Note: the PDK is modified. The flow below ran on IHP SG13G2 with a modified .lib file, in which the cells' delays, pin capacitances and power were randomly rescaled. The results are therefore not those of the original IHP SG13G2. The other PDK files (.lef, .gds, wire RC) are unchanged.

## config.mk

```make
export PLATFORM = ihp-sg13g2
export DESIGN_NAME = rrd_skid_stage
export DESIGN_NICKNAME = d
export VERILOG_FILES = /design/src/rtl/rrd_skid_stage_pkg.sv /design/src/rtl/rrd_slot.sv /design/src/rtl/rrd_skid_stage.sv
export SDC_FILE = /design/constraint.sdc
export NUM_CORES = 1
export LEC_CHECK = 0
export BUFFER_PORTS_ARGS = -buffer_cell sg13g2_buf_2
export CAP_MARGIN = 20
export CORE_UTILIZATION = 49
export CTS_BUF_LIST = sg13g2_buf_16
export CTS_CLUSTER_DIAMETER = 60
export CTS_CLUSTER_SIZE = 4
export DETAILED_ROUTE_END_ITERATION = 12
export LIB_FILES = /design/modified/sg13g2_stdcell_typ_1p20V_25C.lib
export PLACE_DENSITY_LB_ADDON = 0.1
export SYNTH_ARGS = -nofsm -noshare
export SYNTH_HDL_FRONTEND = slang
export SYNTH_SLANG_ARGS = --single-unit
```

## constraint.sdc

```tcl
create_clock -name clock -period 1.9 [get_ports clock]
set_input_delay 0.285 -clock clock [delete_from_list [all_inputs] [get_ports clock]]
set_output_delay 0.285 -clock clock [all_outputs]
set_load 0.02 [all_outputs]
```

## src/rtl/rrd_skid_stage_pkg.sv

```systemverilog
// Core-wide branch-tracking definitions shared by the branch-aware buffers.
package rrd_skid_stage_pkg;

  localparam int BR_W = 20;

  typedef struct packed {
    logic [BR_W-1:0] resolve_mask;
    logic [BR_W-1:0] mispredict_mask;
  } brupdate_t;

  // A uop dies when flushed or when any of its branches mispredicted.
  function automatic logic kill_by_mask(input logic [BR_W-1:0] mask,
                                        input logic [BR_W-1:0] mispredict,
                                        input logic            flush);
    return flush | (|(mask & mispredict));
  endfunction

endpackage

```

## src/rtl/rrd_slot.sv

```systemverilog
// One storage slot of the skid stage: valid, branch mask and opaque payload.
module rrd_slot #(
  parameter int PAYLOAD_W = 160,
  parameter int BR_W      = 20
) (
  input  logic                 clock,
  input  logic                 reset,
  input  logic                 load,
  input  logic                 clear,
  input  logic [BR_W-1:0]      load_mask,
  input  logic [PAYLOAD_W-1:0] load_payload,
  input  logic [BR_W-1:0]      resolve_mask,
  output logic                 valid,
  output logic [BR_W-1:0]      mask,
  output logic [PAYLOAD_W-1:0] payload
);

  // A held occupant keeps its valid bit and only sheds resolved branches.
  always_ff @(posedge clock or negedge reset) begin
    if (!reset) begin
      valid <= 1'b0;
      mask  <= '0;
    end else if (clear) begin
      valid <= 1'b0;
      mask  <= '0;
    end else if (load) begin
      valid <= 1'b1;
      mask  <= load_mask & ~resolve_mask;
    end else begin
      mask  <= mask & ~resolve_mask;
    end
  end

  // Payload is don't-care while invalid, so it needs no reset.
  always_ff @(posedge clock) begin
    if (load && !clear) begin
      payload <= load_payload;
    end
  end

endmodule

```

## src/rtl/rrd_skid_stage.sv

```systemverilog
// Two-entry branch-aware elastic buffer between register-read and execute issue.
module rrd_skid_stage #(
  parameter int PAYLOAD_W = 160,
  parameter int BR_W      = 20
) (
  input  logic                 clock,
  input  logic                 reset,
  input  logic                 in_valid,
  output logic                 in_ready,
  input  logic [BR_W-1:0]      in_br_mask,
  input  logic [PAYLOAD_W-1:0] in_payload,
  input  logic [BR_W-1:0]      brupd_resolve_mask,
  input  logic [BR_W-1:0]      brupd_mispredict_mask,
  input  logic                 flush,
  output logic                 out_valid,
  input  logic                 out_ready,
  output logic [BR_W-1:0]      out_br_mask,
  output logic [PAYLOAD_W-1:0] out_payload
);

  import rrd_skid_stage_pkg::*;

  brupdate_t brupd;

  logic                 head_valid, tail_valid;
  logic [BR_W-1:0]      head_mask, tail_mask;
  logic [PAYLOAD_W-1:0] head_payload, tail_payload;

  logic head_kill, tail_kill, in_kill;
  logic in_fire, out_fire;
  logic head_keep, tail_keep, in_keep;

  logic                 head_load, head_clear, tail_load, tail_clear;
  logic [BR_W-1:0]      head_src_mask;
  logic [PAYLOAD_W-1:0] head_src_payload;

  assign brupd = '{resolve_mask: brupd_resolve_mask, mispredict_mask: brupd_mispredict_mask};

  assign head_kill = kill_by_mask(head_mask, brupd.mispredict_mask, flush);
  assign tail_kill = kill_by_mask(tail_mask, brupd.mispredict_mask, flush);
  assign in_kill   = kill_by_mask(in_br_mask, brupd.mispredict_mask, flush);

  // Ready depends on registered state only, so a pop never frees space the same cycle.
  assign in_ready    = ~tail_valid;
  assign in_fire     = in_valid & in_ready;
  assign out_valid   = head_valid & ~head_kill;
  assign out_fire    = out_valid & out_ready;
  assign out_br_mask = head_mask & ~brupd.resolve_mask;
  assign out_payload = head_payload;

  assign head_keep = head_valid & ~head_kill & ~out_fire;
  assign tail_keep = tail_valid & ~tail_kill;
  assign in_keep   = in_fire & ~in_kill;

  // Pack survivors oldest-first; in_fire implies an empty tail, so at most two survive.
  always_comb begin
    head_load        = 1'b0;
    head_clear       = 1'b0;
    tail_load        = 1'b0;
    tail_clear       = 1'b0;
    head_src_mask    = in_br_mask;
    head_src_payload = in_payload;

    if (head_keep) begin
      head_load = 1'b0;
    end else if (tail_keep) begin
      head_load        = 1'b1;
      head_src_mask    = tail_mask;
      head_src_payload = tail_payload;
    end else if (in_keep) begin
      head_load = 1'b1;
    end else begin
      head_clear = 1'b1;
    end

    if (head_keep && tail_keep) begin
      tail_load = 1'b0;
    end else if ((head_keep || tail_keep) && in_keep) begin
      tail_load = 1'b1;
    end else begin
      tail_clear = 1'b1;
    end
  end

  rrd_slot #(.PAYLOAD_W(PAYLOAD_W), .BR_W(BR_W)) u_head (
    .clock        (clock),
    .reset        (reset),
    .load         (head_load),
    .clear        (head_clear),
    .load_mask    (head_src_mask),
    .load_payload (head_src_payload),
    .resolve_mask (brupd.resolve_mask),
    .valid        (head_valid),
    .mask         (head_mask),
    .payload      (head_payload)
  );

  rrd_slot #(.PAYLOAD_W(PAYLOAD_W), .BR_W(BR_W)) u_tail (
    .clock        (clock),
    .reset        (reset),
    .load         (tail_load),
    .clear        (tail_clear),
    .load_mask    (in_br_mask),
    .load_payload (in_payload),
    .resolve_mask (brupd.resolve_mask),
    .valid        (tail_valid),
    .mask         (tail_mask),
    .payload      (tail_payload)
  );

endmodule
```

## ihp-sg13g2_excerpts/config.mk

```make
# Excerpt of ihp-sg13g2/config.mk
# A value set with ?= is a default, which the design's own settings replace.
export DONT_USE_CELLS += \
sg13g2_lgcp_1 \
sg13g2_sighold \
sg13g2_slgcp_1 \
sg13g2_dfrbp_2
export MIN_ROUTING_LAYER    ?= Metal2
export MAX_ROUTING_LAYER    ?= Metal5
```

## ihp-sg13g2_excerpts/tech.lef

```lef
# Excerpt of ihp-sg13g2/lef/sg13g2_tech.lef
LAYER Metal2
  TYPE ROUTING ;
  DIRECTION VERTICAL ;
  PITCH 0.48 ;
  WIDTH 0.20 ;
END Metal2
LAYER Metal3
  TYPE ROUTING ;
  DIRECTION HORIZONTAL ;
  PITCH 0.42 ;
  WIDTH 0.20 ;
END Metal3
LAYER Metal4
  TYPE ROUTING ;
  DIRECTION VERTICAL ;
  PITCH 0.48 ;
  WIDTH 0.20 ;
END Metal4
LAYER Metal5
  TYPE ROUTING ;
  DIRECTION HORIZONTAL ;
  PITCH 0.42 ;
  WIDTH 0.20 ;
END Metal5
# Excerpt of ihp-sg13g2/lef/sg13g2_stdcell.lef
SITE CoreSite
  CLASS CORE ;
  SIZE 0.48 BY 3.78 ;
END CoreSite
```

## ihp-sg13g2_excerpts/setRC.tcl

```tcl
# Excerpt of ihp-sg13g2/setRC.tcl
# kohm/um and pF/um, for estimates until the routed wires are extracted.
set_layer_rc -layer Metal2 -resistance 2.53519E-03 -capacitance 1.69121E-04
set_layer_rc -layer Metal3 -resistance 1.54329E-03 -capacitance 1.82832E-04
set_layer_rc -layer Metal4 -resistance 6.31424E-04 -capacitance 1.66454E-04
set_layer_rc -layer Metal5 -resistance 6.84051E-04 -capacitance 8.57431E-05
set_wire_rc -signal -resistance 2.07259E-03 -capacitance 1.73072E-04
set_wire_rc -clock -resistance 2.48603E-03 -capacitance 1.44812E-04
```

## ihp-sg13g2_excerpts/modified/cells.lib

```liberty
/* modified .lib: these are not the original PDK's values */
/* An excerpt, not the whole library; the values are the modified ones that the flow read. Cells:
   for some kinds of gate, the type with the most instances after synthesis of run 1. It also covers
   part of the worst setup path after layout of run 1. Some of that path's arcs have their delay
   table, with only the index points near the path's slews and loads. Where several tables fit an
   arc's edges, the slowest sets its delay; tables that set no delay on this path are left out. The
   other tables are samples, cut to their first index points. Everything else is left out. */
/* /design/modified/sg13g2_stdcell_typ_1p20V_25C.lib (modified) */
library (sg13g2_stdcell_typ_1p20V_25C) {
  delay_model : table_lookup;
  capacitive_load_unit (1,pf);
  leakage_power_unit : "1pW";
  time_unit : "1ns";
  voltage_unit : "1V";
  nom_voltage : 1.2;
  power_lut_template (POWER_7x7ds1) {
    variable_1 : input_transition_time;
    variable_2 : total_output_net_capacitance;
  }
  lu_table_template (TIMING_DELAY_7x7ds1) {
    variable_1 : input_net_transition;
    variable_2 : total_output_net_capacitance;
  }
  power_lut_template (passive_POWER_7x1ds1) {
    variable_1 : input_transition_time;
  }
  cell (sg13g2_a21o_2) {
    area : 14.5152;
    pin (X) {
      direction : "output";
      function : "((A1*A2)+B1)";
      timing () {
        related_pin : "A2";
        timing_sense : positive_unate;
        timing_type : combinational;
        when : "!B1";
        cell_fall (TIMING_DELAY_7x7ds1) {
          index_1 ("0.0186, 0.0966, 0.174, 0.3294");
          index_2 ("0.001, 0.0468");
          values ( \
            "0.157107, 0.253862", \
            "0.197181, 0.29401", \
            "0.227404, 0.325853", \
            "0.275804, 0.378246" \
          );
        }
      }
    }
    pin (A1) {
      direction : "input";
      capacitance : 0.00231898;
      rise_capacitance : 0.00229171;
      fall_capacitance : 0.00234626;
    }
    pin (A2) {
      direction : "input";
      capacitance : 0.0023139;
      rise_capacitance : 0.00233556;
      fall_capacitance : 0.00229225;
    }
    pin (B1) {
      direction : "input";
      capacitance : 0.00219882;
      rise_capacitance : 0.00223622;
      fall_capacitance : 0.00216143;
    }
  }
  cell (sg13g2_a22oi_1) {
    area : 10.8486;
    cell_leakage_power : 105.537;
    pin (Y) {
      direction : "output";
      function : "!((A1*A2)+(B1*B2))";
      internal_power () {
        related_pin : "B2";
        rise_power (POWER_7x7ds1) {
          index_1 ("0.0186, 0.0966");
          index_2 ("0.001, 0.0234, 0.039");
          values ( \
            "0.00295782, 0.00323712, 0.00322364", \
            "0.00265514, 0.00297866, 0.00304772" \
          );
        }
      }
    }
    pin (A1) {
      direction : "input";
      capacitance : 0.00248289;
      rise_capacitance : 0.00246446;
      fall_capacitance : 0.00250132;
    }
    pin (A2) {
      direction : "input";
      capacitance : 0.00247655;
      rise_capacitance : 0.00251765;
      fall_capacitance : 0.00243546;
    }
    pin (B1) {
      direction : "input";
      capacitance : 0.0024303;
      rise_capacitance : 0.00254004;
      fall_capacitance : 0.00232056;
    }
    pin (B2) {
      direction : "input";
      capacitance : 0.00241231;
      rise_capacitance : 0.00246303;
      fall_capacitance : 0.0023616;
    }
  }
  cell (sg13g2_and4_1) {
    area : 14.5152;
    cell_leakage_power : 112.413;
    pin (X) {
      direction : "output";
      function : "(A*B*C*D)";
      timing () {
        related_pin : "A";
        timing_sense : positive_unate;
        timing_type : combinational;
        cell_rise (TIMING_DELAY_7x7ds1) {
          index_1 ("0.0186, 0.0966");
          index_2 ("0.001, 0.0234, 0.039");
          values ( \
            "0.17295, 0.298908, 0.368171", \
            "0.218667, 0.345668, 0.414808" \
          );
        }
      }
    }
    pin (A) {
      direction : "input";
      capacitance : 0.00191951;
      rise_capacitance : 0.00190868;
      fall_capacitance : 0.00193034;
    }
    pin (B) {
      direction : "input";
      capacitance : 0.00202159;
      rise_capacitance : 0.00204951;
      fall_capacitance : 0.00199366;
    }
    pin (C) {
      direction : "input";
      capacitance : 0.00201786;
      rise_capacitance : 0.00205333;
      fall_capacitance : 0.0019824;
    }
    pin (D) {
      direction : "input";
      capacitance : 0.00202431;
      rise_capacitance : 0.00206742;
      fall_capacitance : 0.0019812;
    }
  }
  cell (sg13g2_buf_1) {
    area : 7.2576;
    cell_leakage_power : 46.3331;
    pin (X) {
      direction : "output";
      function : "A";
    }
    pin (A) {
      direction : "input";
      capacitance : 0.00219549;
      rise_capacitance : 0.00222395;
      fall_capacitance : 0.00216703;
    }
  }
  cell (sg13g2_buf_8) {
    area : 23.5872;
    pin (X) {
      direction : "output";
      function : "A";
      timing () {
        related_pin : "A";
        timing_sense : positive_unate;
        timing_type : combinational;
        cell_fall (TIMING_DELAY_7x7ds1) {
          index_1 ("0.0186, 0.0966, 0.174");
          index_2 ("0.001, 0.1872");
          values ( \
            "0.0680841, 0.138871", \
            "0.108214, 0.180307", \
            "0.134932, 0.209362" \
          );
        }
      }
    }
    pin (A) {
      direction : "input";
      capacitance : 0.00830881;
      rise_capacitance : 0.00844758;
      fall_capacitance : 0.00817004;
    }
  }
  cell (sg13g2_dfrbpq_1) {
    area : 48.9888;
    cell_leakage_power : 219.522;
    pin (Q) {
      direction : "output";
      function : "IQ";
    }
    pin (CLK) {
      direction : "input";
      capacitance : 0.00218805;
      rise_capacitance : 0.00234579;
      fall_capacitance : 0.00200402;
      internal_power () {
        rise_power (passive_POWER_7x1ds1) {
          index_1 ("0.0186, 0.0966, 0.174");
          values ( \
            "0.0162388, 0.0156709, 0.0157097" \
          );
        }
      }
    }
    pin (D) {
      direction : "input";
      capacitance : 0.0011215;
      rise_capacitance : 0.00111353;
      fall_capacitance : 0.00112948;
    }
    pin (RESET_B) {
      direction : "input";
      capacitance : 0.00401846;
      rise_capacitance : 0.00402631;
      fall_capacitance : 0.00401192;
    }
    ff (IQ,IQN) {
      clear : "RESET_B'";
      clocked_on : "CLK";
      next_state : "D";
    }
  }
  cell (sg13g2_dfrbpq_2) {
    area : 50.8032;
    pin (Q) {
      direction : "output";
      function : "IQ";
      timing () {
        related_pin : "CLK";
        timing_sense : non_unate;
        timing_type : rising_edge;
        cell_fall (TIMING_DELAY_7x7ds1) {
          index_1 ("0.0186, 0.0966");
          index_2 ("0.001, 0.0468, 0.078");
          values ( \
            "0.166796, 0.229169, 0.264228", \
            "0.204373, 0.266674, 0.301771" \
          );
        }
      }
    }
    pin (CLK) {
      direction : "input";
      capacitance : 0.00219546;
      rise_capacitance : 0.00235347;
      fall_capacitance : 0.00201111;
    }
    pin (D) {
      direction : "input";
      capacitance : 0.00112439;
      rise_capacitance : 0.00111653;
      fall_capacitance : 0.00113226;
    }
    pin (RESET_B) {
      direction : "input";
      capacitance : 0.00405327;
      rise_capacitance : 0.00406145;
      fall_capacitance : 0.00404645;
    }
    ff (IQ,IQN) {
      clear : "RESET_B'";
      clocked_on : "CLK";
      next_state : "D";
    }
  }
  cell (sg13g2_inv_1) {
    area : 5.4432;
    cell_leakage_power : 47.2524;
    pin (Y) {
      direction : "output";
      function : "!(A)";
      timing () {
        related_pin : "A";
        timing_sense : negative_unate;
        timing_type : combinational;
        cell_rise (TIMING_DELAY_7x7ds1) {
          index_1 ("0.0186, 0.0966, 0.174");
          index_2 ("0.001, 0.0234, 0.039");
          values ( \
            "0.024472, 0.101027, 0.152483", \
            "0.0474017, 0.151581, 0.205087", \
            "0.0588566, 0.191626, 0.251372" \
          );
        }
      }
    }
    pin (A) {
      direction : "input";
      capacitance : 0.00346961;
      rise_capacitance : 0.00353223;
      fall_capacitance : 0.00340701;
    }
  }
  cell (sg13g2_mux2_1) {
    area : 18.144;
    cell_leakage_power : 150.267;
    pin (X) {
      direction : "output";
      function : "(!S*A0)+(S*A1)";
      timing () {
        related_pin : "S";
        timing_sense : negative_unate;
        timing_type : combinational;
        when : "(A0 * !A1)";
        cell_rise (TIMING_DELAY_7x7ds1) {
          index_1 ("0.0186, 0.0966");
          index_2 ("0.001, 0.0234, 0.039");
          values ( \
            "0.184899, 0.295686, 0.365579", \
            "0.238181, 0.349134, 0.41905" \
          );
        }
      }
      internal_power () {
        related_pin : "S";
        rise_power (POWER_7x7ds1) {
          index_1 ("0.0186, 0.0966, 0.174");
          index_2 ("0.001, 0.0234");
          values ( \
            "0.0126167, 0.0131457", \
            "0.0124897, 0.012992", \
            "0.0124464, 0.0128502" \
          );
        }
      }
    }
    pin (A0) {
      direction : "input";
      capacitance : 0.00241908;
      rise_capacitance : 0.00245602;
      fall_capacitance : 0.00238213;
    }
    pin (A1) {
      direction : "input";
      capacitance : 0.00250961;
      rise_capacitance : 0.0025464;
      fall_capacitance : 0.00247282;
    }
    pin (S) {
      direction : "input";
      capacitance : 0.00439377;
      rise_capacitance : 0.00443403;
      fall_capacitance : 0.00435351;
    }
  }
  cell (sg13g2_nand4_1) {
    area : 10.8864;
    cell_leakage_power : 32.9658;
    pin (Y) {
      direction : "output";
      function : "!(A*B*C*D)";
      timing () {
        related_pin : "B";
        timing_sense : negative_unate;
        timing_type : combinational;
        cell_fall (TIMING_DELAY_7x7ds1) {
          index_1 ("0.174, 0.3294");
          index_2 ("0.001, 0.0234");
          values ( \
            "0.170993, 0.461161", \
            "0.210409, 0.542905" \
          );
        }
      }
    }
    pin (A) {
      direction : "input";
      capacitance : 0.00295716;
      rise_capacitance : 0.00298954;
      fall_capacitance : 0.00292477;
    }
    pin (B) {
      direction : "input";
      capacitance : 0.00310065;
      rise_capacitance : 0.00320019;
      fall_capacitance : 0.0030011;
    }
    pin (C) {
      direction : "input";
      capacitance : 0.00311994;
      rise_capacitance : 0.00323257;
      fall_capacitance : 0.00300731;
    }
    pin (D) {
      direction : "input";
      capacitance : 0.00308932;
      rise_capacitance : 0.00321491;
      fall_capacitance : 0.00296374;
    }
  }
  cell (sg13g2_nor2b_1) {
    area : 9.072;
    cell_leakage_power : 79.4574;
    pin (Y) {
      direction : "output";
      function : "!(A+!B_N)";
      timing () {
        related_pin : "A";
        timing_sense : negative_unate;
        timing_type : combinational;
        cell_rise (TIMING_DELAY_7x7ds1) {
          index_1 ("0.0186, 0.0966, 0.174");
          index_2 ("0.001, 0.0234, 0.039");
          values ( \
            "0.0423864, 0.201706, 0.309907", \
            "0.0699049, 0.244032, 0.352372", \
            "0.0847396, 0.284162, 0.394211" \
          );
        }
      }
    }
    pin (A) {
      direction : "input";
      capacitance : 0.00236802;
      rise_capacitance : 0.00242788;
      fall_capacitance : 0.00230816;
    }
    pin (B_N) {
      direction : "input";
      capacitance : 0.0018354;
      rise_capacitance : 0.00185987;
      fall_capacitance : 0.00181095;
    }
  }
  cell (sg13g2_o21ai_1) {
    area : 9.072;
    cell_leakage_power : 77.2504;
    pin (Y) {
      direction : "output";
      function : "!((A1+A2)*B1)";
      timing () {
        related_pin : "A1";
        timing_sense : negative_unate;
        timing_type : combinational;
        cell_rise (TIMING_DELAY_7x7ds1) {
          index_1 ("0.0186, 0.0966");
          index_2 ("0.001, 0.0234");
          values ( \
            "0.100262, 0.33544", \
            "0.143022, 0.384048" \
          );
        }
      }
    }
    pin (A1) {
      direction : "input";
      capacitance : 0.00387728;
      rise_capacitance : 0.00398381;
      fall_capacitance : 0.00377076;
    }
    pin (A2) {
      direction : "input";
      capacitance : 0.00384169;
      rise_capacitance : 0.00405667;
      fall_capacitance : 0.00362671;
    }
    pin (B1) {
      direction : "input";
      capacitance : 0.00369107;
      rise_capacitance : 0.00379456;
      fall_capacitance : 0.00358759;
    }
  }
  cell (sg13g2_or4_1) {
    area : 14.5152;
    cell_leakage_power : 88.1174;
    pin (X) {
      direction : "output";
      function : "(A+B+C+D)";
      timing () {
        related_pin : "B";
        timing_sense : positive_unate;
        timing_type : combinational;
        cell_fall (TIMING_DELAY_7x7ds1) {
          index_1 ("0.0966, 0.174, 0.3294");
          index_2 ("0.001, 0.0234, 0.039");
          values ( \
            "0.297227, 0.421766, 0.480993", \
            "0.32555, 0.450961, 0.510524", \
            "0.369493, 0.499116, 0.559606" \
          );
        }
      }
    }
    pin (A) {
      direction : "input";
      capacitance : 0.00243258;
      rise_capacitance : 0.00244496;
      fall_capacitance : 0.0024202;
    }
    pin (B) {
      direction : "input";
      capacitance : 0.00234732;
      rise_capacitance : 0.00238032;
      fall_capacitance : 0.00231434;
    }
    pin (C) {
      direction : "input";
      capacitance : 0.00231653;
      rise_capacitance : 0.00236445;
      fall_capacitance : 0.00226861;
    }
    pin (D) {
      direction : "input";
      capacitance : 0.00223935;
      rise_capacitance : 0.00233738;
      fall_capacitance : 0.00214133;
    }
  }
  cell (sg13g2_tiehi) {
    area : 7.2576;
    cell_leakage_power : 27.8717;
    pin (L_HI) {
      direction : "output";
      function : "1";
    }
  }
}
```

The following results are with the modified .lib, not the original.
# ---- Yosys cells after proc, flatten, opt, wreduce, memory -nomap -nowiden
# Cells that the tools add are included.
dict set report classes {
  n_mux 22
  bitwise_logic 22
  reduce_logical 12
}
# operator n
set op_table {}
lappend op_table {{two-way mux 160 bit} 2}
lappend op_table {{AND 20 bit} 7}
lappend op_table {{two-way mux 20 bit} 6}
lappend op_table {{OR reduction 20 bit} 3}
lappend op_table {{inverter 20 bit} 1}
lappend op_table {{two-way mux 1 bit} 14}
lappend op_table {{AND 1 bit} 6}
lappend op_table {{inverter 1 bit} 5}
lappend op_table {{logical AND 1 bit} 4}
lappend op_table {{nonzero test 2 bit} 2}
lappend op_table {{OR 1 bit} 3}
lappend op_table {{zero test 1 bit} 2}
lappend op_table {{logical OR 1 bit} 1}
dict set report totals {
  regBits 362
  input_bits 225
  out_inout_bits 182
  word_cells 62
}

# ---- Logic depth before layout (Yosys ltp)
# Gate-level depths: netlist of run 1.
dict set report logic_depth {
  depth_word 14
  ltp_mapped 10
  ltp_nobuf 5
}

# ---- Cells and area by module
# From an unflattened synthesis of run 1, not the netlist that was laid out.
dict set report unflattened {
  cells_unflattened 1131
  area_unflattened_um2 31059.7
}
# module n_inst cells_each area_each_um2 seq_area_each_um2
set by_module_without_submodules {}
lappend by_module_without_submodules {rrd_slot 2 427 13190.7 8867.0}
lappend by_module_without_submodules {rrd_skid_stage 1 277 4678.3 0.0}

# ---- Worst setup path after synthesis of run 1
# OpenSTA, ideal clock, no wires.
dict set report synth_timing {
  path_kind {input port to flip-flop}
  start {in brupd_mispredict_mask[18]}
  end {reg u_tail.payload[100]}
  setup_time_ps 123
  arrival_time_ps 1654
  path_slack_ps 123
  path_stages 9
  path_buffers 4
  cell_sequence {a22oi_1 nand4_1 or4_1 buf_2 a21o_1 buf_4 buf_8 buf_8 mux2_1}
}
dict set report synth_between {
  elab_chain_cells 14
  elab_cells_between_ends 27
  cone_classes {4 x mux; 15 x bitwise; 8 x reduce/logical}
}
# item line_no
set synth_lines {}
lappend synth_lines {{start: declaration} rrd_skid_stage.sv:13} ;# input logic [BR_W-1:0] brupd_mispredict_mask,
lappend synth_lines {{AND 20 bit} rrd_skid_stage_pkg.sv:15} ;# return flush | (|(mask & mispredict));
lappend synth_lines {{OR reduction 20 bit} rrd_skid_stage_pkg.sv:15}
lappend synth_lines {{OR 1 bit} rrd_skid_stage_pkg.sv:15}
lappend synth_lines {{inverter 1 bit} {rrd_skid_stage.sv:46, rrd_skid_stage.sv:51}}
lappend synth_lines {{AND 1 bit} {rrd_skid_stage.sv:46, rrd_skid_stage.sv:51}}
lappend synth_lines {{AND 1 bit} rrd_skid_stage.sv:47} ;# assign out_fire = out_valid & out_ready;
lappend synth_lines {{inverter 1 bit} rrd_skid_stage.sv:51} ;# assign head_keep = head_valid & ~head_kill & ~out_fire;
lappend synth_lines {{AND 1 bit} rrd_skid_stage.sv:51}
lappend synth_lines {{logical OR 1 bit} rrd_skid_stage.sv:78} ;# end else if ((head_keep || tail_keep) && in_keep) begin
lappend synth_lines {{logical AND 1 bit} rrd_skid_stage.sv:78}
lappend synth_lines {{two-way mux 1 bit} rrd_skid_stage.sv:78}
lappend synth_lines {{two-way mux 1 bit} rrd_skid_stage.sv:76} ;# if (head_keep && tail_keep) begin
lappend synth_lines {{zero test 1 bit} rrd_slot.sv:36} ;# if (load && !clear) begin
lappend synth_lines {{logical AND 1 bit *} rrd_slot.sv:36}
lappend synth_lines {{end signal: assignment} rrd_slot.sv:37} ;# payload <= load_payload;
lappend synth_lines {{end: declaration} rrd_slot.sv:15} ;# output logic [PAYLOAD_W-1:0] payload
# Mark *: on every way between the ends. The rest lies on a longest branch, timed or not.
# A chain may end at the register's enable or synchronous reset.

# ---- Worst setup path after layout of run 1
dict set report layout_timing {
  start {reg u_head.mask[13]}
  end {reg u_tail.payload[26]}
}
dict set report layout_between {
  elab_chain_cells 14
  elab_cells_between_ends 17
  cone_classes {4 x mux; 7 x bitwise; 6 x reduce/logical}
}
# item line_no
set layout_lines {}
lappend layout_lines {{start: declaration} rrd_slot.sv:14} ;# output logic [BR_W-1:0] mask,
lappend layout_lines {{start signal: assignment} rrd_slot.sv:28} ;# mask <= load_mask & ~resolve_mask;
lappend layout_lines {{start signal: assignment} rrd_slot.sv:30} ;# mask <= mask & ~resolve_mask;
lappend layout_lines {{AND 20 bit *} rrd_skid_stage_pkg.sv:15}
lappend layout_lines {{OR reduction 20 bit *} rrd_skid_stage_pkg.sv:15}
lappend layout_lines {{OR 1 bit *} rrd_skid_stage_pkg.sv:15}
lappend layout_lines {{inverter 1 bit *} {rrd_skid_stage.sv:46, rrd_skid_stage.sv:51}}
lappend layout_lines {{AND 1 bit *} {rrd_skid_stage.sv:46, rrd_skid_stage.sv:51}}
lappend layout_lines {{AND 1 bit} rrd_skid_stage.sv:47}
lappend layout_lines {{inverter 1 bit} rrd_skid_stage.sv:51}
lappend layout_lines {{AND 1 bit *} rrd_skid_stage.sv:51}
lappend layout_lines {{logical OR 1 bit} rrd_skid_stage.sv:78}
lappend layout_lines {{logical AND 1 bit} rrd_skid_stage.sv:78}
lappend layout_lines {{two-way mux 1 bit} rrd_skid_stage.sv:78}
lappend layout_lines {{two-way mux 1 bit} rrd_skid_stage.sv:76}
lappend layout_lines {{zero test 1 bit} rrd_slot.sv:36}
lappend layout_lines {{logical AND 1 bit *} rrd_slot.sv:36}
# Marks and branches as above.

# ---- Cells and area after synthesis of run 1, for the excerpt's cell types
# cell_type n area_um2
set synth_cells_by_type {}
lappend synth_cells_by_type {dfrbpq_1 362 17733.9}
lappend synth_cells_by_type {inv_1 338 1839.8}
lappend synth_cells_by_type {a22oi_1 212 2299.9}
lappend synth_cells_by_type {o21ai_1 178 1614.8}
lappend synth_cells_by_type {nand4_1 166 1807.1}
lappend synth_cells_by_type {mux2_1 160 2903.0}
lappend synth_cells_by_type {buf_1 104 754.8}
lappend synth_cells_by_type {nor2b_1 28 254.0}
lappend synth_cells_by_type {buf_8 11 259.5}
lappend synth_cells_by_type {and4_1 6 87.1}
lappend synth_cells_by_type {or4_1 1 14.5}
lappend synth_cells_by_type {tiehi 1 7.3}
lappend synth_cells_by_type {{other types (11)} 81 772.9}
lappend synth_cells_by_type {{all cells} 1648 30348.7}

# ---- Slew, load and delay along the final worst setup path of run 1
# Extracted parasitics: loads include the wires, and delays are computed at the effective capacitance, not at the whole load.
dict set report layout_launch {
  path_kind {flip-flop to flip-flop}
  launch_clock_arrival_ns 0.3422
}
# cell_type pins edge_in_out input_wire_delay_ns in_slew_ns load_pF arc_delay_ns
set layout_arcs {}
lappend layout_arcs {dfrbpq_2 CLK->Q rise->fall 0.0000 0.0210 0.0150 0.1869}
lappend layout_arcs {a22oi_1 B1->Y fall->rise 0.0003 0.0360 0.0145 0.1803}
lappend layout_arcs {nand4_1 B->Y rise->fall 0.0003 0.1935 0.0085 0.2749}
lappend layout_arcs {or4_1 B->X fall->fall 0.0001 0.2091 0.0164 0.4219}
lappend layout_arcs {a21o_2 A2->X fall->fall 0.0003 0.1246 0.0202 0.2487}
lappend layout_arcs {buf_8 A->X fall->fall 0.0003 0.0692 0.0413 0.1092}
lappend layout_arcs {buf_8 A->X fall->fall 0.0012 0.0340 0.0626 0.0991}
lappend layout_arcs {buf_8 A->X fall->fall 0.0008 0.0410 0.0414 0.0946}
lappend layout_arcs {mux2_1 S->X fall->rise 0.0007 0.0330 0.0068 0.2235}
dict set report layout_path_end {
  arrival_time_ns 2.1854
  t_required_ns 2.1141
  path_slack_ns -0.0713
}

The following results are with the modified .lib, not the original.
==> summary.txt, run 1 <==
Outcome
  – Outcome: finished, violations left
  – Violations in the final reports: max-fanout violations, negative setup slack

Drt
  – Detailed-routed wire length on Metal3: 32850 µm
  – DRC violation total after the first TritonRoute iteration: 900
  – Number of remaining DRC errors: 0
  – Detailed-router iteration count before antenna repair: 5
  – Post-route antenna net violation count: 0
  – Detailed-routing wirelength on Metal2: 39880 µm
  – Routed wirelength normalized by instance count: 28.15 µm
  – Ratio of routed vias to standard cells: 5.657
  – Via total after detailed routing: 15098
  – Metal4 wire length: 2340 µm
  – Wirelength, routed: 75120 µm

Logic synthesis
  – Yosys Warn Count: 1
  – Flip-flop and latch count after synthesis: 362
  – Cell types with the largest area share after synthesis: sg13g2_dfrbpq_1 (58%), sg13g2_mux2_1 (9.6%), sg13g2_a22oi_1 (7.6%)
  – Library cell occupying the most area in the post-synthesis netlist: sg13g2_dfrbpq_1
  – Number of distinct library cells after synthesis: 23
  – Fraction of post-synthesis cell area in the top cell type by area: 0.5843
  – Synth Area per Inst: 18.42 µm²
  – Syn Inst Count: 1648
  – Netlist Area Pre-Place: 30360 µm²
  – Sequential cell area fraction in the yosys report: 0.5843

Global routing
  – Maximum number of pins on one net before global-route repair: 17
  – Leftover overflow at the end of global routing: 0
  – Number of antenna violations at the first check in global routing: 0
  – Global-route wire length before repair: 112300 µm
  – Overall global routing resource usage: 0.1184
  – Via count of the first global-routing pass: 15590

Power and ir drop
  – Total power divided by cell area: 688.1 nW/µm²
  – Max IR drop VDD: 0.01829 V
  – Leakage power summed over all cells: 659.7 nW

Timing
  – Final setup slack of the worst path: -0.07128 ns
  – Fin Clk Skew: 0.006629 ns
  – Ratio of final minimum period to clock period: 1.038
  – Final sum of negative setup slack: -6.494 ns
  – RSZ-0062 raised after global routing: true
  – Time the worst path needs with I/O delays and setup: 1.971 ns
  – Number of pins exceeding their max-slew limit in the final report: 0
  – Max-fanout violation count: 1
  – Max frequency: 507.3 MHz
  – Relative slew margins: 0.8930
  – Final hold violation count: 0
  – Setup-violating endpoint count in the final report: 206
  – Transition time at the pin with the least slew margin: 0.2684 ns

Floorplan
  – Initial core utilization: 0.4969
  – Core area: 61090 µm²
  – Cell Rows: 65
  – Number of placed I/O pins: 407
  – Die area: 80600 µm²
  – Vertical extent of the die: 283.9 µm
  – Die width: 283.9 µm
  – Number of tap cells inserted: 0

CTS
  – Clock latency at the later pin of the worst-skew pair: 0.35 ns
  – Number of buffers inserted during clock tree synthesis: 108
  – Clock transition at the registers of the reported paths: 0.02 ns
  – CTS H-Tree Depth: 4
  – Largest buffer count on any clock path: 3
  – Library cell used as clock root buffer: sg13g2_buf_16
  – Count of hold-fix buffers inserted at cts: 0
  – TritonCTS clock tree: built
  – Number of clock sinks seen by CTS: 362

Place
  – Count of input and output buffers: 406
  – Cell count after placement: 2543
  – GP Congestion: 0.5752
  – Half-perimeter wire length of the detailed placement result: 58810 µm

Critical path
  – WS Path Type: reg2reg
  – Slack of the worst reg-to-reg path: -0.07 ns
  – Required @ worst endpoint: 2.11 ns
  – Critical path startpoint category: flip-flop
  – Most common cell on crit path: sg13g2_buf_8
  – Maximum fanout encountered on the critical timing path: 7
  – Delay of the slowest cell on the worst path: 0.42 ns
  – Crit end category: flip-flop
  – Arrival time at the worst endpoint: 2.19 ns
  – Slowest cell on the critical path: sg13g2_or4_1
  – WP buf/inv: 3
  – Worst path top cell family by delay: simple AND/OR/NAND/NOR gates
  – Cell chain of the critical path: a22oi_1, nand4_1, or4_1, a21o_2, buf_8, buf_8, buf_8, mux2_1

Min path
  – Class of the worst hold path: in2reg

Final layout
  – Final-layout fill cell count: 2601
  – Synth-to-layout area growth: 49.18%
  – Number of nets in the finished design: 2890
  – Ratio of cells with drive above 1 in the final layout: 0.2656
  – Final Instance Count excl. Fillers: 2669
  – N_diodes: 0
  – Final Util: 0.7413

Flow run
  – Count of max-cap constraint violations: 0
## cell families after synthesis
logic type,Yosys count,share of synthesized area
buf+inv,477,0.1027
other cells,1,0.0002391
simple gates,236,0.08143
flops,362,0.5843
compound gates,412,0.1357
mux,160,0.09566
## per-stage QoR
stage          total power [W]  area (µm²)  hold slack (ns)  setup WS [ns]
3_5_place_dp           0.01550       38730           0.3104        -0.2669
2_1_floorplan          0.01503       32670           0.3422         0.1231
6_report               0.03116       45290          0.08763       -0.07128
4_1_cts                0.03119       43930          0.04449      -0.006120
5_1_grt                0.03162       45290          0.04278        -0.1922
3_3_place_gp           0.01550       38730           0.3076        -0.2457
## metal layers
metal | global-route usage | share of wire | vias up
Metal1 | - | - | 7792
Metal3 | 0.1894 | 0.44 | 416
Metal4 | 0.0003724 | 0.031 | 3
Metal2 | 0.2940 | 0.53 | 6887
Metal5 | 0 | 0.00065 | -
## layout by cell type, fill, tap and decap left out
| cell type | n |
|---|---|
| sg13g2_buf_1 | 137 |
| sg13g2_a21oi_1 | 21 |
| sg13g2_a22oi_1 | 212 |
| sg13g2_or3_1 | 1 |
| sg13g2_dfrbpq_1 | 361 |
| sg13g2_a21o_2 | 1 |
| sg13g2_dfrbpq_2 | 1 |
| sg13g2_nand4_1 | 166 |
| sg13g2_and4_2 | 2 |
| sg13g2_and3_1 | 1 |
| sg13g2_o21ai_1 | 178 |
| sg13g2_tiehi | 320 |
| sg13g2_buf_8 | 61 |
| sg13g2_nor3_2 | 1 |
| sg13g2_buf_4 | 31 |
| sg13g2_buf_2 | 461 |
| sg13g2_nand2_1 | 4 |
| sg13g2_and3_2 | 1 |
| sg13g2_nand3_1 | 3 |
| sg13g2_mux2_1 | 160 |
| sg13g2_inv_1 | 339 |
| sg13g2_nor2_1 | 7 |
| sg13g2_nor2b_1 | 28 |
| sg13g2_nor3_1 | 17 |
| sg13g2_or4_1 | 1 |
| sg13g2_and4_1 | 4 |
| sg13g2_buf_16 | 150 |
## report_power, final
part | switching, W | internal [W]
Sequential | 0.0000430 | 0.0147
Clock | 0.00286 | 0.0129
Combinational | 0.000346 | 0.000325
## final timing paths
| kind | startpoint | end | cells after the start |
|---|---|---|---|
| worst max-delay path | u_head.mask[13] | u_tail.payload[26] | 8 |
| worst min-delay path | brupd_resolve_mask[16] | u_tail.mask[16] | 2 |
| worst max register to register | u_head.mask[13] | u_tail.payload[26] | 8 |
| worst min register to register | u_head.payload[25] | u_head.payload[25] | 2 |
| max in group asynchronous | reset | u_head.mask[5] | 3 |
| min in group asynchronous | reset | u_head.mask[12] | 1 |
## cells in the mapped netlist
cell / instances
sg13g2_nand3_1: 3
sg13g2_dfrbpq_1: 362
sg13g2_a21oi_1: 21
sg13g2_and3_1: 1
sg13g2_nand2_1: 4
sg13g2_buf_1: 104
sg13g2_and3_2: 1
sg13g2_tiehi: 1
sg13g2_nor2_1: 7
sg13g2_a21o_1: 1
sg13g2_or4_1: 1
sg13g2_o21ai_1: 178
sg13g2_a22oi_1: 212
sg13g2_nand4_1: 166
sg13g2_or3_1: 1
sg13g2_buf_8: 11
sg13g2_and4_1: 6
sg13g2_nor2b_1: 28
sg13g2_inv_1: 338
sg13g2_buf_4: 8
sg13g2_mux2_1: 160
sg13g2_buf_2: 16
sg13g2_nor3_1: 18
## state kept, by name, summed over array words and instances, names as in the netlist
register,flops
u_tail.valid,1
u_head.valid,1
u_head.payload,160
u_head.mask,20
u_tail.mask,20
u_tail.payload,160
## final cells by class
type | count | area [µm²] | share of cell area
clock buffer | 113 | 5126 | 0.1132
tie | 320 | 2322 | 0.05128
multi-input combinational | 808 | 9513 | 0.2101
clock inverter | 1 | 5.443 | 0.0001202
timing repair buffer | 727 | 8744 | 0.1931
inverter | 338 | 1840 | 0.04063
sequential | 362 | 17740 | 0.3916
## timing repair
action | in CTS | in global routing
pin swaps | 9 | 135
gates resized for setup | 7 | 126
setup buffers | 5 | 10
setup endpoints to repair | 175 | 341
endpoints found under the hold margin | 0 | 0
No activity file was read; power rests on OpenSTA's default activity.
==> run 2: changes to the inputs <==
--- a/config.mk
+++ b/config.mk
@@ -9,7 +9,7 @@
 export CAP_MARGIN = 20
 export CORE_UTILIZATION = 49
 export CTS_BUF_LIST = sg13g2_buf_16
-export CTS_CLUSTER_DIAMETER = 60
+export CTS_CLUSTER_DIAMETER = 50
 export CTS_CLUSTER_SIZE = 4
 export DETAILED_ROUTE_END_ITERATION = 12
 export LIB_FILES = /design/modified/sg13g2_stdcell_typ_1p20V_25C.lib
==> constraint.sdc (replaced) <==
create_clock -name clock -period 1.7 [get_ports clock]
set_input_delay 0.255 -clock clock [delete_from_list [all_inputs] [get_ports clock]]
set_output_delay 0.255 -clock clock [all_outputs]
set_load 0.02 [all_outputs]
The following results are with the modified .lib, not the original.
==> run 2 against run 1 <==
Compared with the run above:
- the flow still finishes with violations (max-fanout violations, negative setup slack)
- first-iteration DRC count grew 4.9%
- final area is 3.4% higher
- wire length grew 2.9%
- critical endpoint is now u_tail.payload[154]
- sequential share of layout area is 1.3 points lower
- largest power group unchanged
- largest cell class unchanged
- sequential cell count is the same
- non-clock buffer count grew 35
==> summary.txt, run 2 (synthesized netlist as in run 1, its figures left out) <==
Place
  – GP Congestion: 0.5582 (-3.0%)
  – Area of placed instances: 38750 µm² (about the same)
  – Half-perimeter wire length of the detailed placement result: 59880 µm (+1.8%)
  – Count of input and output buffers: 406 (unchanged)

Drt
  – Wirelength, routed: 77320 µm (+2.9%)
  – Routed wirelength normalized by instance count: 28.58 µm (+1.6%)
  – DRC violation total after the first TritonRoute iteration: 944 (+4.9%)
  – Detailed-routed wire length on Metal3: 33410 µm (+1.7%)
  – Via total after detailed routing: 15430 (+2.2%)
  – Number of remaining DRC errors: 0 (unchanged)
  – Detailed-routing wirelength on Metal2: 41020 µm (+2.9%)
  – Ratio of routed vias to standard cells: 5.704 (+0.84%)
  – Metal4 wire length: 2868 µm (+23%)
  – Detailed-router iteration count before antenna repair: 5 (unchanged)
  – Post-route antenna net violation count: 0 (unchanged)

Final layout
  – Commonest non-fill, non-tap cell in the layout: sg13g2_buf_2
  – Synth-to-layout area growth: 54.18%
  – Area of combinational cells with multiple inputs: 9616 µm² (+1.1%)
  – Number of nets in the finished design: 2925 (+1.2%)
  – Area used by sequential logic in the layout: 17740 µm² (about the same)
  – N_diodes: 0 (unchanged)
  – Final Util: 0.7661 (+0.02486)
  – Post-route cell area: 46800 µm² (+3.4%)
  – Ratio of cells with drive above 1 in the final layout: 0.2780 (+0.01236)
  – Final-layout fill cell count: 2430 (-6.6%)
  – Leading cell types in the layout, fill and taps excluded: sg13g2_buf_2 (461), sg13g2_dfrbpq_1 (360), sg13g2_inv_1 (340)
  – Regs by FF count: u_head.payload (160), u_tail.payload (160)

Timing
  – Time the worst path needs with I/O delays and setup: 1.931 ns (-0.04019 ns)
  – RSZ-0062 raised after global routing: true
  – Final sum of negative setup slack: -51.44 ns (-44.94 ns)
  – Transition time at the pin with the least slew margin: 0.2652 ns (-0.003200 ns)
  – Ratio of final minimum period to clock period: 1.136 (+0.09842)
  – Number of pins exceeding their max-slew limit in the final report: 0 (unchanged)
  – Final hold violation count: 0 (unchanged)
  – Fin Clk Skew: 0.007846 ns (+0.001216 ns)
  – Max-fanout violation count: 1 (unchanged)
  – Relative slew margins: 0.8943 (+0.001276)
  – Setup-violating endpoint count in the final report: 339 (+65%)
  – Final setup slack of the worst path: -0.2311 ns (-0.1598 ns)
  – Max frequency: 517.8 MHz (+2.1%)
  – Smallest hold slack: 0.05879 ns (-0.02883 ns)

Floorplan
  – Number of tap cells inserted: 0 (unchanged)
  – Die width: 283.9 µm (unchanged)
  – Die area: 80600 µm² (unchanged)
  – Number of placed I/O pins: 407 (unchanged)
  – Initial core utilization: 0.4969 (unchanged)
  – Core area: 61090 µm² (unchanged)
  – Cell Rows: 65 (unchanged)
  – Vertical extent of the die: 283.9 µm (unchanged)

Critical path
  – Required @ worst endpoint: 1.91 ns (-0.20 ns)
  – Arrival time at the worst endpoint: 2.14 ns (-0.05 ns)
  – WS Path Type: reg2reg
  – Startpoint of the most critical register-to-register path: u_head.mask[18]
  – Cell chain of the critical path: a22oi_1, nand4_1, buf_1, or4_1, a21o_1, buf_8, buf_16, buf_16, mux2_1
  – Delay of the slowest cell on the worst path: 0.35 ns (-0.07 ns)
  – WP buf/inv: 4 (+1)
  – Maximum fanout encountered on the critical timing path: 8 (+1)
  – Crit end category: flip-flop
  – Critical path startpoint category: flip-flop
  – Slowest cell on the critical path: sg13g2_or4_1
  – Worst path top cell family by delay: simple AND/OR/NAND/NOR gates
  – Worst setup path startpoint: u_head.mask[18]
  – Most common cell on crit path: sg13g2_buf_16

Global routing
  – Global-route wire length before repair: 114000 µm (+1.4%)
  – Leftover overflow at the end of global routing: 0 (unchanged)
  – Via count of the first global-routing pass: 15843 (+1.6%)
  – Maximum number of pins on one net before global-route repair: 17 (unchanged)
  – Number of antenna violations at the first check in global routing: 0 (unchanged)
  – Overall global routing resource usage: 0.1208 (+0.002394)

Power and ir drop
  – Max IR drop VDD: 0.01536 V (-16%)
  – Switching pwr: 0.003612 W (+11%)
  – Sequential group share of total power: 0.474 (about the same)
  – Share of total power in combinational logic: 0.022 (about the same)
  – Clock share of power: 0.504 (about the same)
  – Power after layout: 0.03482 W (+12%)
  – Fraction of power spent switching nets: 0.1037 (-0.0004620)
  – Total power divided by cell area: 744.0 nW/µm² (+8.1%)
  – Leakage power summed over all cells: 634.4 nW (-3.8%)
  – Internal: 0.03121 W (+12%)

CTS
  – Number of clock sinks seen by CTS: 362 (unchanged)
  – Largest buffer count on any clock path: 3 (unchanged)
  – CTS H-Tree Depth: 4 (unchanged)
  – Library cell used as clock root buffer: sg13g2_buf_16
  – Clock transition at the registers of the reported paths: 0.02 ns (about the same)
  – Clock latency at the later pin of the worst-skew pair: 0.35 ns (about the same)
  – Number of buffers inserted during clock tree synthesis: 108 (unchanged)
  – TritonCTS clock tree: built

Outcome
  – Outcome: finished, violations left
  – Violations in the final reports: max-fanout violations, negative setup slack

Flow run
  – Count of max-cap constraint violations: 0 (unchanged)

Min path
  – Class of the worst hold path: in2reg
  – Hold path start: brupd_resolve_mask[7]
-- run 2: cell types whose count changed in the layout (fill, tap and decap cells not counted), sizes merged --
cell,change
buf,+35
inv,+1
-- run 2: power groups by stage --
stage / clock (W) / sequential (W) / combinational, W
floorplan: 0 / 0.0167 / 0.000134
global placement: 0 / 0.0166 / 0.000721
detailed placement: 0 / 0.0166 / 0.000726
CTS: 0.0176 / 0.0165 / 0.000739
global route: 0.0180 / 0.0165 / 0.000823
finish: 0.0176 / 0.0165 / 0.000762
-- run 2: stage by stage --
| step | std cells | setup WS (ns) |
|---|---|---|
| 2_1_floorplan | 1967 | -0.04038 |
| 5_1_grt | 2705 | -0.3491 |
| 4_1_cts | 2691 | -0.1618 |
| 3_5_place_dp | 2561 | -0.5792 |
| 6_report | 2705 | -0.2311 |
| 3_3_place_gp | 2557 | -0.3668 |
-- run 2: path summary, 6_finish.rpt --
| kind | end | slack, ns | depth (start not counted) |
|---|---|---|---|
| min in group asynchronous | u_head.mask[9] | 0.13 | 1 |
| worst min register to register | u_head.payload[75] | 0.32 | 2 |
| worst max register to register | u_tail.payload[154] | -0.23 | 9 |
| worst max-delay path | u_tail.payload[154] | -0.23 | 9 |
| max in group asynchronous | u_tail.mask[13] | 1.01 | 3 |
| worst min-delay path | u_tail.mask[7] | 0.06 | 2 |
-- run 2: routing by layer --
metal   up-vias  track usage  part of all wire
Metal5        -            0           0.00023
Metal4        4     0.002288             0.037
Metal3      437       0.1919              0.43
Metal2     7111       0.2996              0.53
Metal1     7878            -                 -
-- run 2: layout make-up --
class	count	share of cell area
Inverter	338	0.03931
Multi-Input combinational cell	808	0.2055
Tie cell	320	0.04962
Clock buffer	113	0.1095
Clock inverter	2	0.0002326
Sequential cell	362	0.3790
Timing Repair Buffer	762	0.2169
-- run 2: worst register-to-register path: stages, from the launching register on --
cell,delay [ns]
sg13g2_dfrbpq_2,0.19
sg13g2_a22oi_1,0.14
sg13g2_nand4_1,0.17
sg13g2_buf_1,0.12
sg13g2_or4_1,0.35
sg13g2_a21o_1,0.21
sg13g2_buf_8,0.16
sg13g2_buf_16,0.13
sg13g2_buf_16,0.09
sg13g2_mux2_1,0.23
-- run 2: repair_timing --
| item | CTS | global route |
|---|---|---|
| pin swaps | 138 | 72 |
| endpoints found under the setup margin | 354 | 362 |
| setup buffers | 15 | 16 |
| resized for setup | 100 | 146 |
| hold buffers | 0 | 0 |
==> run 3: changes to the inputs <==
--- a/config.mk
+++ b/config.mk
@@ -14,6 +14,7 @@
 export DETAILED_ROUTE_END_ITERATION = 12
 export LIB_FILES = /design/modified/sg13g2_stdcell_typ_1p20V_25C.lib
 export PLACE_DENSITY_LB_ADDON = 0.1
+export SETUP_SLACK_MARGIN = 0.5
 export SYNTH_ARGS = -nofsm -noshare
 export SYNTH_HDL_FRONTEND = slang
 export SYNTH_SLANG_ARGS = --single-unit
The following results are with the modified .lib, not the original.
==> run 3 against run 2 <==
Compared with the run above:
- the flow still finishes with violations (max-fanout violations, negative setup slack)
- hold slack improved by 0.0020 ns
- worst setup slack got worse by 0.0048 ns
- combinational power barely moved
- clock power barely moved
- via count rose by 1.2%
- critical path type unchanged
- largest power group unchanged
==> summary.txt, run 3 (synthesized netlist as in run 1, its figures left out) <==
Outcome
  – Outcome: finished, violations left
  – Violations in the final reports: max-fanout violations, negative setup slack

Critical path
  – Maximum fanout encountered on the critical timing path: 7 (-1)
  – Critical path startpoint category: flip-flop
  – Worst path top cell family by delay: simple AND/OR/NAND/NOR gates
  – Delay of the slowest cell on the worst path: 0.43 ns (+0.08 ns)
  – Most common cell on crit path: sg13g2_buf_8
  – Crit end category: flip-flop
  – Slowest cell on the critical path: sg13g2_or4_1
  – Required @ worst endpoint: 1.90 ns (about the same)
  – WS Path Type: reg2reg
  – WP buf/inv: 5 (+1)
  – Cell chain of the critical path: a22oi_1, nand4_1, or4_1, buf_2, o21ai_1, buf_8, buf_1, buf_8, buf_8, a22oi_1
  – Arrival time at the worst endpoint: 2.14 ns (about the same)

Place
  – Count of input and output buffers: 406 (unchanged)
  – GP Congestion: 0.5746 (+2.9%)
  – Pre-CTS worst setup slack: -0.4933 ns (+0.08591 ns)
  – Half-perimeter wire length of the detailed placement result: 59630 µm (-0.42%)

Drt
  – Detailed-router iteration count before antenna repair: 4 (-1)
  – Via total after detailed routing: 15620 (+1.2%)
  – Post-route antenna net violation count: 0 (unchanged)
  – Wirelength, routed: 78580 µm (+1.6%)
  – Ratio of routed vias to standard cells: 5.699 (about the same)
  – DRC violation total after the first TritonRoute iteration: 1028 (+8.9%)
  – Number of remaining DRC errors: 0 (unchanged)
  – Routed wirelength normalized by instance count: 28.67 µm (+0.30%)

Global routing
  – Leftover overflow at the end of global routing: 0 (unchanged)
  – Global-route wire length before repair: 114100 µm (+0.11%)
  – Number of antenna violations at the first check in global routing: 0 (unchanged)
  – Overall global routing resource usage: 0.1209 (about the same)
  – Via count of the first global-routing pass: 15783 (-0.38%)
  – Maximum number of pins on one net before global-route repair: 17 (unchanged)

Timing
  – Max frequency: 516.6 MHz (-0.25%)
  – Transition time at the pin with the least slew margin: 0.2762 ns (+0.01109 ns)
  – Setup-violating endpoint count in the final report: 361 (+6.5%)
  – Number of pins exceeding their max-slew limit in the final report: 0 (unchanged)
  – Fin Clk Skew: 0.007961 ns (+0.0001158 ns)
  – Time the worst path needs with I/O delays and setup: 1.936 ns (+0.004757 ns)
  – RSZ-0062 raised after global routing: true
  – Relative slew margins: 0.8898 (-0.004424)
  – Final hold violation count: 0 (unchanged)
  – Final setup slack of the worst path: -0.2359 ns (-0.004757 ns)
  – Ratio of final minimum period to clock period: 1.139 (+0.002798)
  – Max-fanout violation count: 1 (unchanged)

Power and ir drop
  – Max IR drop VDD: 0.02286 V (+49%)
  – Leakage power summed over all cells: 619.3 nW (-2.4%)
  – Total power divided by cell area: 733.6 nW/µm² (-1.4%)
  – Power after layout: 0.03488 W (+0.17%)

Floorplan
  – Die area: 80600 µm² (unchanged)
  – Number of placed I/O pins: 407 (unchanged)
  – Initial core utilization: 0.4969 (unchanged)
  – Die width: 283.9 µm (unchanged)
  – Vertical extent of the die: 283.9 µm (unchanged)
  – Number of tap cells inserted: 0 (unchanged)
  – Cell Rows: 65 (unchanged)
  – Core area: 61090 µm² (unchanged)

Flow run
  – Count of max-cap constraint violations: 0 (unchanged)

Final layout
  – Final-layout fill cell count: 2376 (-2.2%)
  – Area of combinational cells with multiple inputs: 9645 µm² (+0.30%)
  – Ratio of cells with drive above 1 in the final layout: 0.2908 (+0.01277)
  – Area used by sequential logic in the layout: 17760 µm² (+0.10%)
  – Commonest non-fill, non-tap cell in the layout: sg13g2_buf_2
  – Synth-to-layout area growth: 56.63%
  – N_diodes: 0 (unchanged)
  – Number of nets in the finished design: 2959 (+1.2%)
  – Regs by FF count: u_head.payload (160), u_tail.payload (160)
  – Leading cell types in the layout, fill and taps excluded: sg13g2_buf_2 (457), sg13g2_dfrbpq_1 (350), sg13g2_inv_1 (343)

CTS
  – Library cell used as clock root buffer: sg13g2_buf_16
  – TritonCTS clock tree: built
  – Clock transition at the registers of the reported paths: 0.02 ns (about the same)
  – Number of clock sinks seen by CTS: 362 (unchanged)
  – Clock latency at the later pin of the worst-skew pair: 0.35 ns (about the same)
  – Largest buffer count on any clock path: 3 (unchanged)
  – CTS H-Tree Depth: 4 (unchanged)
  – Number of buffers inserted during clock tree synthesis: 109 (+0.93%)

Min path
  – Class of the worst hold path: in2reg
## run 3: cell type report
class | count | share of cell area
tie | 320 | 0.04884
clock buffer | 113 | 0.1078
inverter | 338 | 0.03869
multi-input combinational | 808 | 0.2029
sequential | 362 | 0.3734
timing repair buffer | 795 | 0.2278
clock inverter | 5 | 0.0005724
## run 3: power by group
part           switching [W]  internal [W]
Sequential         0.0000487        0.0165
Clock                0.00323        0.0144
Combinational       0.000388      0.000375
Total                0.00366        0.0312
## run 3: final timing paths
kind | start | to | slack (ns) | cells after the start
max | u_head.mask[11] | u_head.payload[156] | -0.24 | 10
min | brupd_resolve_mask[12] | u_tail.mask[12] | 0.06 | 2
max reg2reg | u_head.mask[11] | u_head.payload[156] | -0.24 | 10
min reg2reg | u_head.payload[42] | u_head.payload[42] | 0.32 | 2
max in group asynchronous | reset | u_tail.mask[14] | 1.07 | 3
min in group asynchronous | reset | u_tail.mask[0] | 0.16 | 1
## run 3: what timing repair did
action                     CTS  global route
setup buffers               32            21
setup endpoints to repair  370           381
gates cloned                 0             0
pin swaps                   53            78
hold buffers                 0             0
resized for setup          155           142
## run 3: through the flow
stage | area [µm²] | TNS, ns | util | instances | hold WS [ns]
after floorplan | 33250 | -4.038 | - | 1967 | 0.3179
after global placement | 38980 | -116.87 | 0.6381 | 2567 | 0.3098
after detailed placement | 39010 | -121.25 | 0.6385 | 2570 | 0.3139
after CTS | 45870 | -38.45 | 0.7509 | 2720 | 0.01880
after global routing | 47550 | -93.04 | 0.7783 | 2741 | 0.01599
final | 47550 | -59.29 | 0.7783 | 2741 | 0.06076
## run 3: routing by layer
metal / global-route usage / vias up / routed length [µm]
Metal4: 0.005693 / 2 / 3512
Metal3: 0.1860 / 451 / 32810
Metal1: - / 7949 / -
Metal5: 0 / - / 22
Metal2: 0.3042 / 7218 / 42240
